--- src/rtl/mc_pkg.sv ---
// Shared definitions for the multicycle MIPS-subset control unit.
// Holds the FSM state encoding, the instruction class enum, and the opcode
// and funct constants. It also holds the encodings of the ALU op, extender op,
// next-PC select, register destination select and writeback source select.
package mc_pkg;

  // The numeric state values are visible on the debug port, so they are fixed.
  typedef enum logic [3:0] {
    StFetch  = 4'd0,
    StDecode = 4'd1,
    StMaddr  = 4'd2,
    StMread  = 4'd3,
    StMwb    = 4'd4,
    StMwr    = 4'd5,
    StRexe   = 4'd6,
    StRwb    = 4'd7,
    StBr     = 4'd8,
    StJmp    = 4'd9,
    StIexe   = 4'd10,
    StIwb    = 4'd11,
    StJrexe  = 4'd12,
    StJrwr   = 4'd13
  } state_e;

  typedef enum logic [3:0] {
    ClsRalu,
    ClsJr,
    ClsIalu,
    ClsLoad,
    ClsStore,
    ClsBeq,
    ClsBne,
    ClsJ,
    ClsJal,
    ClsIll
  } iclass_e;

  // Opcodes
  localparam logic [5:0] OpRtype = 6'b000000;
  localparam logic [5:0] OpAddiu = 6'b001001;
  localparam logic [5:0] OpOri   = 6'b001101;
  localparam logic [5:0] OpLui   = 6'b001111;
  localparam logic [5:0] OpLw    = 6'b100011;
  localparam logic [5:0] OpLb    = 6'b100000;
  localparam logic [5:0] OpSw    = 6'b101011;
  localparam logic [5:0] OpSb    = 6'b101000;
  localparam logic [5:0] OpBeq   = 6'b000100;
  localparam logic [5:0] OpBne   = 6'b000101;
  localparam logic [5:0] OpJ     = 6'b000010;
  localparam logic [5:0] OpJal   = 6'b000011;

  // R-type funct codes
  localparam logic [5:0] FnAddu = 6'b100001;
  localparam logic [5:0] FnSubu = 6'b100011;
  localparam logic [5:0] FnAnd  = 6'b100100;
  localparam logic [5:0] FnOr   = 6'b100101;
  localparam logic [5:0] FnSlt  = 6'b101010;
  localparam logic [5:0] FnSll  = 6'b000000;
  localparam logic [5:0] FnJr   = 6'b001000;

  // ALU operations
  localparam logic [3:0] AluAdd   = 4'b0000;
  localparam logic [3:0] AluSub   = 4'b0001;
  localparam logic [3:0] AluAnd   = 4'b0010;
  localparam logic [3:0] AluOr    = 4'b0011;
  localparam logic [3:0] AluSlt   = 4'b0100;
  localparam logic [3:0] AluSll   = 4'b0101;
  localparam logic [3:0] AluPassA = 4'b0111;

  // Immediate extender operations
  localparam logic [1:0] ExtZero = 2'b00;
  localparam logic [1:0] ExtSign = 2'b01;
  localparam logic [1:0] ExtLui  = 2'b10;

  // Next-PC source select
  localparam logic [2:0] JmpSeq    = 3'b000;
  localparam logic [2:0] JmpBranch = 3'b001;
  localparam logic [2:0] JmpJ      = 3'b010;
  localparam logic [2:0] JmpReg    = 3'b011;

  // Register file write address select
  localparam logic [1:0] RegDstRt = 2'b00;
  localparam logic [1:0] RegDstRd = 2'b01;
  localparam logic [1:0] RegDstRa = 2'b10;

  // Register file write data select
  localparam logic [1:0] MemToRegAlu  = 2'b00;
  localparam logic [1:0] MemToRegDext = 2'b01;
  localparam logic [1:0] MemToRegPc4  = 2'b10;

endpackage

--- src/rtl/mc_decode.sv ---
// Combinational instruction decoder.
// Ports:
//   opcode - instr[31:26]
//   funct  - instr[5:0], only meaningful for R-type
//   iclass - instruction class, ClsIll for anything unsupported
//   aluop  - ALU operation for the execute state of R-type / I-ALU instructions
//   extop  - extender operation for I-ALU instructions
module mc_decode
  import mc_pkg::*;
(
  input  logic [5:0] opcode,
  input  logic [5:0] funct,
  output iclass_e    iclass,
  output logic [3:0] aluop,
  output logic [1:0] extop
);

  always_comb begin
    iclass = ClsIll;
    aluop  = AluAdd;
    extop  = ExtZero;
    case (opcode)
      OpRtype: begin
        case (funct)
          FnAddu: begin iclass = ClsRalu; aluop = AluAdd; end
          FnSubu: begin iclass = ClsRalu; aluop = AluSub; end
          FnAnd:  begin iclass = ClsRalu; aluop = AluAnd; end
          FnOr:   begin iclass = ClsRalu; aluop = AluOr;  end
          FnSlt:  begin iclass = ClsRalu; aluop = AluSlt; end
          FnSll:  begin iclass = ClsRalu; aluop = AluSll; end
          FnJr:   begin iclass = ClsJr;   aluop = AluPassA; end
          default: iclass = ClsIll;
        endcase
      end
      OpAddiu: begin iclass = ClsIalu; aluop = AluAdd; extop = ExtSign; end
      OpOri:   begin iclass = ClsIalu; aluop = AluOr;  extop = ExtZero; end
      OpLui:   begin iclass = ClsIalu; aluop = AluOr;  extop = ExtLui;  end
      OpLw, OpLb: iclass = ClsLoad;
      OpSw, OpSb: iclass = ClsStore;
      OpBeq:   iclass = ClsBeq;
      OpBne:   iclass = ClsBne;
      OpJ:     iclass = ClsJ;
      OpJal:   iclass = ClsJal;
      default: iclass = ClsIll;
    endcase
  end

endmodule

--- src/rtl/mc_ctrl.sv ---
// Multicycle MIPS-subset control unit.
// Ports:
//   clk, rst     - rising-edge clock, asynchronous active-low reset
//   instr        - current instruction from IR (stable outside FETCH)
//   compare      - {zero, more, notless} from the ALU, combinational
//   PCWr, IRWr   - PC / IR write enables, forced low while rst is low
//   regdst, alusrc, memtoreg, regwe, memwe, validbr, jump, extop, aluop
//                - datapath selects and strobes
//   turn         - high in FETCH
//   illegal      - pulses in DECODE on an unsupported instruction
//   state        - current FSM state, for debug
module mc_ctrl
  import mc_pkg::*;
(
  input  logic        clk,
  input  logic        rst,
  input  logic [31:0] instr,
  input  logic [2:0]  compare,
  output logic        PCWr,
  output logic        IRWr,
  output logic [1:0]  regdst,
  output logic        alusrc,
  output logic [1:0]  memtoreg,
  output logic        regwe,
  output logic        memwe,
  output logic        validbr,
  output logic [2:0]  jump,
  output logic [1:0]  extop,
  output logic [3:0]  aluop,
  output logic        turn,
  output logic        illegal,
  output logic [3:0]  state
);

  state_e     state_q, state_d;
  iclass_e    iclass;
  logic [3:0] dec_aluop;
  logic [1:0] dec_extop;
  logic       pc_wr, ir_wr, taken;

  // Only opcode, funct and the zero flag drive control decisions.
  logic unused_bits;
  assign unused_bits = ^{instr[25:6], compare[1:0]};

  mc_decode u_decode (
    .opcode (instr[31:26]),
    .funct  (instr[5:0]),
    .iclass (iclass),
    .aluop  (dec_aluop),
    .extop  (dec_extop)
  );

  always_ff @(posedge clk or negedge rst) begin
    if (!rst) begin
      state_q <= StFetch;
    end else begin
      state_q <= state_d;
    end
  end

  always_comb begin
    state_d = StFetch;
    case (state_q)
      StFetch: state_d = StDecode;
      StDecode: begin
        case (iclass)
          ClsRalu:           state_d = StRexe;
          ClsJr:             state_d = StJrexe;
          ClsIalu:           state_d = StIexe;
          ClsLoad, ClsStore: state_d = StMaddr;
          ClsBeq, ClsBne:    state_d = StBr;
          ClsJ, ClsJal:      state_d = StJmp;
          default:           state_d = StFetch;
        endcase
      end
      StRexe:  state_d = StRwb;
      StIexe:  state_d = StIwb;
      StMaddr: state_d = (iclass == ClsStore) ? StMwr : StMread;
      StMread: state_d = StMwb;
      StJrexe: state_d = StJrwr;
      default: state_d = StFetch;
    endcase
  end

  // beq takes on zero, bne on not-zero.
  assign taken = (iclass == ClsBne) ? ~compare[2] : compare[2];

  always_comb begin
    pc_wr    = 1'b0;
    ir_wr    = 1'b0;
    regdst   = RegDstRt;
    alusrc   = 1'b0;
    memtoreg = MemToRegAlu;
    regwe    = 1'b0;
    memwe    = 1'b0;
    validbr  = 1'b0;
    jump     = JmpSeq;
    extop    = ExtZero;
    aluop    = AluAdd;
    turn     = 1'b0;
    illegal  = 1'b0;
    case (state_q)
      StFetch: begin
        ir_wr = 1'b1;
        pc_wr = 1'b1;
        turn  = 1'b1;
      end
      StDecode: illegal = (iclass == ClsIll);
      StRexe: aluop = dec_aluop;
      StRwb: begin
        regwe  = 1'b1;
        regdst = RegDstRd;
      end
      StIexe: begin
        alusrc = 1'b1;
        aluop  = dec_aluop;
        extop  = dec_extop;
      end
      StIwb: regwe = 1'b1;
      StMaddr: begin
        alusrc = 1'b1;
        extop  = ExtSign;
        aluop  = AluAdd;
      end
      StMwb: begin
        regwe    = 1'b1;
        memtoreg = MemToRegDext;
      end
      StMwr: memwe = 1'b1;
      StBr: begin
        aluop   = AluSub;
        jump    = JmpBranch;
        validbr = taken;
        pc_wr   = taken;
      end
      StJmp: begin
        pc_wr = 1'b1;
        jump  = JmpJ;
        if (iclass == ClsJal) begin
          regwe    = 1'b1;
          regdst   = RegDstRa;
          memtoreg = MemToRegPc4;
        end
      end
      StJrexe: aluop = AluPassA;
      StJrwr: begin
        pc_wr = 1'b1;
        jump  = JmpReg;
      end
      default: ;
    endcase
  end

  assign PCWr  = pc_wr & rst;
  assign IRWr  = ir_wr & rst;
  assign state = state_q;

endmodule

--- config.mk ---
export PLATFORM = ihp-sg13g2
export DESIGN_NAME = mc_ctrl
export DESIGN_NICKNAME = d
export VERILOG_FILES = /design/src/rtl/mc_pkg.sv /design/src/rtl/mc_decode.sv /design/src/rtl/mc_ctrl.sv
export SDC_FILE = /design/constraint.sdc
export NUM_CORES = 1
export LEC_CHECK = 0
export CAP_MARGIN = 5
export CELL_PAD_IN_SITES_DETAIL_PLACEMENT = 1
export CELL_PAD_IN_SITES_GLOBAL_PLACEMENT = 2
export CORE_ASPECT_RATIO = 1.4
export CORE_MARGIN = 24
export CORE_UTILIZATION = 24
export DETAILED_ROUTE_END_ITERATION = 6
export DONT_BUFFER_PORTS = 1
export GPL_TIMING_DRIVEN = 0
export PLACE_DENSITY = 0.62
export SLEW_MARGIN = 15
export SYNTH_ARGS = -nofsm -noshare
export SYNTH_HDL_FRONTEND = slang
export SYNTH_SLANG_ARGS = --single-unit
--- constraint.sdc ---
create_clock -name clk -period 1.1 [get_ports clk]
set_input_delay 0 -clock clk [delete_from_list [all_inputs] [get_ports clk]]
set_output_delay 0 -clock clk [all_outputs]
set_load 0.05 [all_outputs]
==> flow_summary.toml, run 1 <==
[outcome]
outcome = "complete, but fails checks"
violations = "negative setup slack"

[power]
vdd_drop_max_uv = 2650
leakage_nw = 278
p_per_area_nw_per_um2 = 533

[critical_path]
timing.rr.start = "state[1]"
crit_arrival_ps = 1490
crit_required_ps = 1100
r2r_cells = 10
r2r_end = "state[3]"
start_kind = "register"
ff2ff_setup_slack_ps = -230
cp_max_fo = 4
worst-setup-path-type = "reg -> out"
cp-end-kind = "output port"
crit_start = "state[3]"

[layout]
fillCellCount = 528
largest_reg_flops = 4
n_antenna_cell = 0
drive_gt1_share_pct = 36.0
finalInstanceArea_sq_um = 2750
mostFrequentLayoutCells = "buf_1 (24), o21ai_1 (17), buf_8 (15)"
area_growth_pct = 54.5
finalCoreUtilization_pct = 38.6
nNetsFinal = 242
final_common_cell = "buf_1"

[timing]
fin_crit_ps = 1490
worstMarginPinSlew_ps = 614
slew_violations = 0
relSlewSlack_pct = 75.5
skew_ps = 0.301
timing.hold.ws_ps = 24.0
timing.final.ws_setup_ps = -388
finalHoldViolCount = 0
fin_tns_setup_ps = -3440
rsz0062_at_grt = "yes"
drv_fanout = 0
setup_viol = 19
max_clock_freq_mhz = 672
period_share_pct = 135

[drt]
routedWlPerCell_um = 30.7
vias = 1219
dr.pass1.iters = 4
avgViaCountPerCell = 6.00
detail-route-antenna-nets = 0
wl_um = 6220
drc_errors = 0
drt_iter0_markers = 34

[synth]
syn_avg_cell_area_sq_um = 11.3
synth.ff_latch_count = 4
synth_area_sq_um = 1780
syn_inst = 157
yosysSeqAreaShare_pct = 11.0
yosys_warnings = 1
ys_types = 34

[cts]
clock_sink_count = 4
cts_root_buffer = "buf_4"
h-tree-depth = 1
cts_buffer_depth = 2
cts_tree = "done"
tritoncts.num_buffers = 3
clk_latency_ps = 150
clkTransAtPathRegs_ps = 30

[placed_design]
postPlaceCellArea_sq_um = 1930
dp.final_hpwl_um = 4570
port_buffers = 0
place_congestion = 0.531
dp_worst_setup_slack_ps = -444

[hold_path]
worstHoldStart = "instr[29]"
hold_class = "in -> reg"
min_to = "state[0]"
whs_path_depth = 3

[die]
design.die.area_sq_um = 18100
rows = 26
taps = 0
io_pins = 62
start_util_pct = 25.0
die_w_um = 121
design.core.area_sq_um = 7120
die_h_um = 150

[global_routing]
gr-max-usage-layer = "Metal2"
grt_util_metal3_pct = 6.44
grt_first_pass_wirelength_um = 9210
antenna_found_initial = 0
grt_pass1_vias = 1345
grt_start_max_net_pins = 9
gr-total-overflow = 0
use_metal2_pct = 12.4
grtUsagemetal4_pct = 0.157
grt_usage_pct = 4.57

[job]
maxCapViolCount = 0
synth_stat cells:
cell | n | area [sq um]
tielo | 1 | 7.26
mux2_1 | 1 | 18.1
nor2_1 | 21 | 152
nor4_1 | 2 | 21.8
a21oi_1 | 9 | 81.6
nor2b_1 | 5 | 45.4
nand3_1 | 9 | 81.6
nand2b_1 | 5 | 45.4
or3_1 | 2 | 25.4
a22oi_1 | 3 | 32.5
buf_1 | 3 | 21.8
buf_8 | 6 | 142
or2_1 | 3 | 27.2
nand3b_1 | 4 | 50.8
inv_1 | 8 | 43.5
nand2_1 | 9 | 65.3
and2_1 | 4 | 36.3
o21ai_1 | 17 | 154
xnor2_1 | 4 | 58.1
and4_1 | 1 | 14.5
xor2_1 | 2 | 29.0
nand4_1 | 5 | 54.4
nor4_2 | 1 | 21.8
nor2b_2 | 2 | 25.4
inv_2 | 1 | 7.26
nor3_2 | 1 | 16.3
buf_4 | 1 | 14.5
a221oi_1 | 4 | 58.1
dfrbpq_1 | 4 | 196
and3_1 | 2 | 25.4
or2_2 | 1 | 10.9
a21o_1 | 4 | 50.8
buf_16 | 1 | 45.4
nor3_1 | 11 | 99.8
critical path: stages (launching register included):
cell      delay [ps]
dfrbpq_2         260
buf_8            120
buf_16            70
nor4_2           500
nor3_2           150
nor2b_2          230
layout make-up:
class	count	area [sq um]	area share [%]
timing repair buffer	42	711	25.9
tie	2	14.5	0.528
multi-input combinational	132	1460	53.2
sequential	4	203	7.39
inverter	9	65.3	2.37
clock buffer	3	43.5	1.58
buffer	11	249	9.04
stage by stage:
step                      total power [mW]  std cells
after global placement               0.964        158
after global routing                  1.55        203
after detailed placement             0.994        166
after CTS                             1.35        196
after floorplan                      0.866        158
final                                 1.46        203
worst max path at each step:
stage / to / slack, ps / cells after the start
floorplan: PCWr / -130 / 5
global placement: PCWr / -260 / 5
detailed placement: regdst[1] / -440 / 8
CTS: PCWr / -400 / 5
global route: PCWr / -470 / 5
finish: PCWr / -390 / 5
report_power, final:
group | switching (mW) | internal, mW | total, mW
Clock | 0.0377 | 0.0988 | 0.137
Sequential | 0.0944 | 0.248 | 0.343
Combinational | 0.531 | 0.455 | 0.985
per-layer routing:
| layer | wire length [um] | up-vias |
|---|---|---|
| Metal2 | 3540 | 558 |
| Metal1 | - | 649 |
| Metal3 | 2610 | 12 |
| Metal4 | 77 | 0 |
| Metal5 | 0 | - |
kinds of logic (layout without fill, tap and decap cells):
family	after synthesis	after routing	synth area share [%]
xor+xnor	6	6	4.89
compound gates	37	37	21.2
buf+inv	20	65	15.4
flops	4	4	11.0
mux	1	1	1.02
other cells	1	2	0.408
simple gates	88	88	46.1
what timing repair did:
action / in CTS / in global routing
pin swaps: 23 / 15
endpoints found under the hold margin: 5 / 0
setup endpoints to repair: 23 / 22
setup buffers: 25 / 10
gates resized for setup: 46 / 20
hold buffers: 2 / 0
(Power assumes the default switching activity.)
==> run 2, diff against run 1 <==
CAP_MARGIN = 0   (was 5)
CORE_ASPECT_RATIO = not set   (was 1.4)
CORE_UTILIZATION = 34   (was 24)
PLACE_DENSITY = 0.83   (was 0.62)
==> run 2 against run 1 <==
The run still ends with negative setup slack unresolved. Largest power group unchanged. Fmax shrank 3.2%. Non-clock buffer count grew 8. First-iteration DRC count grew to 4.0 times the previous value. Setup slack lost 49 ps. Critical path type unchanged. Critical path depth is the same. Clock skew grew 1.3 ps. Sequential share of layout area shrank 0.33 points.
==> flow_summary.toml, run 2 (synthesis results as in run 1) <==
[hold_path]
hold_class = "in -> reg"
min_to = "state[0]"
whs_path_depth = 3
worstHoldStart = "instr[29]"

[power]
cell_internal_pwr_mw = 0.890
pwr-share-comb_pct = 69.8
p_per_area_nw_per_um2 = 564
finalPower_mw = 1.63
switching_share_pct = 45.3
clkPwrFrac_pct = 9.1
seqPwrFrac_pct = 21.1
leakage_nw = 133
vdd_drop_max_uv = 3510
p_switching_mw = 0.737

[timing]
finalHoldViolCount = 0
setup_viol = 19
fin_crit_ps = 1540
relSlewSlack_pct = 73.7
rsz0062_at_grt = "yes"
timing.hold.ws_ps = 61.3
drv_fanout = 0
period_share_pct = 140
max_clock_freq_mhz = 651
skew_ps = 1.60
slew_violations = 0
timing.final.ws_setup_ps = -437
worstMarginPinSlew_ps = 659

[placed_design]
postPlaceCellArea_sq_um = 1930
place_congestion = 0.540
dp.final_hpwl_um = 4220
port_buffers = 0

[cts]
clock_sink_count = 4
clk_latency_ps = 160
cts_tree = "done"
clkTransAtPathRegs_ps = 30
cts_root_buffer = "buf_4"
h-tree-depth = 1
cts_buffer_depth = 2
tritoncts.num_buffers = 3

[die]
die_h_um = 120
design.die.area_sq_um = 14500
design.core.area_sq_um = 4900
rows = 18
taps = 0
start_util_pct = 36.3
die_w_um = 120
io_pins = 62

[critical_path]
r2r_cells = 8
critPathMaxStageDelay_ps = 500
cp_cell_sequence = "nor2b_2, inv_2, nor4_2, nor3_2, nor2b_2"
worst-setup-path-type = "reg -> out"
cp_max_fo = 4
start_kind = "register"
crit_required_ps = 1100
cp_common_cell = "nor2b_2"
crit_arrival_ps = 1540
cp_slowest_cell = "nor4_2"
ff2ff_setup_slack_ps = -260
timing.rr.start = "state[1]"
cp-end-kind = "output port"
r2r_end = "state[3]"
crit_start = "state[3]"

[global_routing]
grt_usage_pct = 5.65
antenna_found_initial = 0
gr-total-overflow = 0
grt_pass1_vias = 1359
grt_first_pass_wirelength_um = 9160
grt_start_max_net_pins = 9

[layout]
drive_gt1_share_pct = 38.4
n_antenna_cell = 0
nNetsFinal = 250
finalInstanceArea_sq_um = 2880
mostFrequentLayoutCells = "buf_1 (27), buf_8 (20), o21ai_1 (17)"
largest_reg_flops = 4
finalCoreUtilization_pct = 58.8
area_growth_pct = 61.9
final_common_cell = "buf_1"

[drt]
avgViaCountPerCell = 7.00
detail-route-antenna-nets = 0
drt_iter0_markers = 135
drc_errors = 0
vias = 1476
dr_wl_metal4_um = 475
dr.pass1.iters = 4
wl_metal2_um = 4140
wl_metal3_um = 2860
routedWlPerCell_um = 35.5
wl_um = 7480

[outcome]
violations = "negative setup slack"
outcome = "complete, but fails checks"

[job]
maxCapViolCount = 0
==> run 2: cell count changes in the layout (fill, tap and decap cells not counted), sizes merged <==
cell	previous run	this run
buf	54	62
==> run 2: per-layer routing <==
layer | vias to the layer above | track usage [%] | part of all wire (%)
Metal1 | 669 | - | -
Metal2 | 736 | 15.2 | 55
Metal3 | 71 | 8.07 | 38
Metal4 | 0 | 0.165 | 6.4
Metal5 | - | 0 | 0
==> run 2: worst max path at each step <==
stage / endpoint / slack (ps) / cells after the start
final: PCWr / -440 / 5
after CTS: extop[1] / -380 / 7
after global routing: PCWr / -500 / 5
after global placement: PCWr / -250 / 5
after detailed placement: extop[1] / -480 / 7
after floorplan: PCWr / -130 / 5
==> run 2: cell type report <==
type                    instances  area (sq um)
plain buffers                  11           249
clock buffers                   3          43.5
fillers                       346          2020
inverters                       9          76.2
multi-input cells             132          1480
flip-flops and latches          4           203
tie cells                       2          14.5
repair buffers                 50           820
==> run 2: repair_timing <==
item	CTS	global route
setup endpoints to repair	23	22
pin swaps	22	24
hold buffers	2	0
setup buffers	23	22
hold endpoints to repair	5	0
gates resized for setup	47	46
==> run 2: critical path: cells and delay by family (launching register included) <==
family / cells / cell delay [ps]
DFF: 1 / 280
and+or+nand+nor: 4 / 1030
buffers and inverters: 1 / 50
==> run 2: power by group through the flow <==
stage | combinational, mW | sequential [mW] | clock [mW]
6_report | 1.14 | 0.343 | 0.148
4_1_cts | 0.820 | 0.340 | 0.136
3_3_place_gp | 0.612 | 0.340 | 0
5_1_grt | 1.20 | 0.349 | 0.156
3_5_place_dp | 0.642 | 0.341 | 0
2_1_floorplan | 0.539 | 0.328 | 0
==> run 2: stage by stage <==
step | worst slack [ps] | TNS, ps | std cells
floorplan | -126 | -185 | 158
global placement | -253 | -1040 | 158
detailed placement | -475 | -5660 | 166
CTS | -379 | -4440 | 194
global route | -505 | -5060 | 211
finish | -437 | -3880 | 211
==> run 3, diff against run 2 <==
--- a/config.mk
+++ b/config.mk
@@ -15,5 +15,5 @@
 export GPL_TIMING_DRIVEN = 0
 export PLACE_DENSITY = 0.83
-export SLEW_MARGIN = 15
+export SLEW_MARGIN = 20
 export SYNTH_ARGS = -nofsm -noshare
 export SYNTH_HDL_FRONTEND = slang
==> constraint.sdc (replaced) <==
create_clock -name clk -period 1.1 [get_ports clk]
set_input_delay 0.055 -clock clk [delete_from_list [all_inputs] [get_ports clk]]
set_output_delay 0.055 -clock clk [all_outputs]
set_load 0.05 [all_outputs]
==> run 3 against run 2 <==
Design area fell by 5.6%. Die area unchanged. Highest routed layer unchanged. Combinational power decreased by 14%. Sequential share of layout area up 0.42 points. The flow still finishes with violations (negative setup slack).
==> flow_summary.toml, run 3 (synthesis results as in run 1) <==
[power]
leakage_nw = 137
p_per_area_nw_per_um2 = 534
vdd_drop_max_uv = 3610

[layout]
nNetsFinal = 244
n_antenna_cell = 0
final_common_cell = "buf_1"
register_area_sq_um = 203
finalInstanceArea_sq_um = 2720
fin_cells = 205
fillCellCount = 364
largest_reg_flops = 4
mostFrequentLayoutCells = "buf_1 (26), o21ai_1 (17), buf_8 (15)"
area_growth_pct = 52.8
drive_gt1_share_pct = 36.1
multi_input_area_sq_um = 1460

[critical_path]
timing.rr.start = "state[1]"
cp_slowest_cell = "nor4_2"
crit_start = "state[3]"
ff2ff_setup_slack_ps = -300
crit_arrival_ps = 1520
cp_common_cell = "nor2b_2"
r2r_end = "state[3]"
critPathMaxStageDelay_ps = 470
crit_family = "simple AND/OR/NAND/NOR gates"
crit_path_end = "PCWr"
cp_cell_sequence = "nor2b_2, inv_2, nor4_2, nor3_2, nor2b_2"
cp_max_fo = 4
worst-path-stages = 5
path_buf_inv = 1
start_kind = "register"
cp-end-kind = "output port"
r2r_cells = 11
crit_required_ps = 1040
worst-setup-path-type = "reg -> out"

[drt]
drt_iter0_markers = 107
routedWlPerCell_um = 30.5
avgViaCountPerCell = 6.44
dr.pass1.iters = 4
vias = 1320
drc_errors = 0
detail-route-antenna-nets = 0
wl_um = 6250

[timing]
worstMarginPinSlew_ps = 591
skew_ps = 1.79
relSlewSlack_pct = 76.4
period_share_pct = 143
max_clock_freq_mhz = 636
rsz0062_at_grt = "yes"
slew_violations = 0
setup_viol = 20
drv_fanout = 0
finalHoldViolCount = 0
fin_crit_ps = 1570
timing.final.ws_setup_ps = -473

[die]
design.core.area_sq_um = 4900
rows = 18
die_h_um = 120
taps = 0
start_util_pct = 36.3
die_w_um = 120
design.die.area_sq_um = 14500
io_pins = 62

[placed_design]
dp.cells = 166
port_buffers = 0
postPlaceCellArea_sq_um = 1930
dp.final_hpwl_um = 4240
place_congestion = 0.539

[global_routing]
antenna_found_initial = 0
grt_usage_pct = 5.52
gr-total-overflow = 0
grt_pass1_vias = 1328
grt_start_max_net_pins = 9
grt_first_pass_wirelength_um = 8910

[outcome]
outcome = "complete, but fails checks"
violations = "negative setup slack"

[job]
maxCapViolCount = 0

[hold_path]
worstHoldStart = "instr[27]"
hold_class = "in -> reg"

[cts]
tritoncts.num_buffers = 3
clkTransAtPathRegs_ps = 30
cts_buffer_depth = 2
h-tree-depth = 1
clock_sink_count = 4
clk_latency_ps = 150
cts_root_buffer = "buf_4"
cts_tree = "done"
## run 3: worst min-delay path by stage
| stage | end | slack (ps) | cells past startpoint |
|---|---|---|---|
| after CTS | state[3] | 3 | 0 |
| after floorplan | state[0] | 150 | 0 |
| after detailed placement | state[3] | 160 | 0 |
| after global routing | state[0] | 50 | 2 |
| after global placement | state[3] | 160 | 0 |
| final | state[0] | 30 | 2 |
## run 3: metal layers
| layer | global-route usage [%] | vias to the layer above | wire (um) |
|---|---|---|---|
| Metal4 | 0 | 0 | 176 |
| Metal1 | - | 650 | - |
| Metal5 | 0 | - | 0 |
| Metal3 | 7.99 | 30 | 2520 |
| Metal2 | 14.9 | 640 | 3550 |
## run 3: final cells by class
type	count	area share [%]
Timing Repair Buffer	44	25.3
Buffer	11	9.14
Inverter	9	2.47
Sequential cell	4	7.47
Tie cell	2	0.534
Multi-Input combinational cell	132	53.5
Clock buffer	3	1.60
## run 3: timing repair
item / in CTS / in global routing
setup buffers: 26 / 11
pin swaps: 20 / 19
endpoints found under the setup margin: 23 / 23
hold buffers: 0 / 1
endpoints found under the hold margin: 0 / 4
gates resized for setup: 47 / 21
## run 3: stage by stage
step | util [%] | hold slack (ps) | total power [mW] | setup slack (ps) | setup TNS [ps]
CTS | 50.8 | 3.13 | 1.32 | -441 | -5140
floorplan | - | 152 | 0.866 | -181 | -391
global placement | 38.2 | 156 | 0.949 | -306 | -1630
finish | 55.5 | 33.4 | 1.45 | -473 | -4590
global route | 55.5 | 45.2 | 1.53 | -555 | -5880
detailed placement | 39.4 | 156 | 0.981 | -535 | -6820
## run 3: power by group
part	internal [mW]	switching, mW
Combinational	0.449	0.531
Sequential	0.248	0.0891
Clock	0.0988	0.0362
Total	0.796	0.656
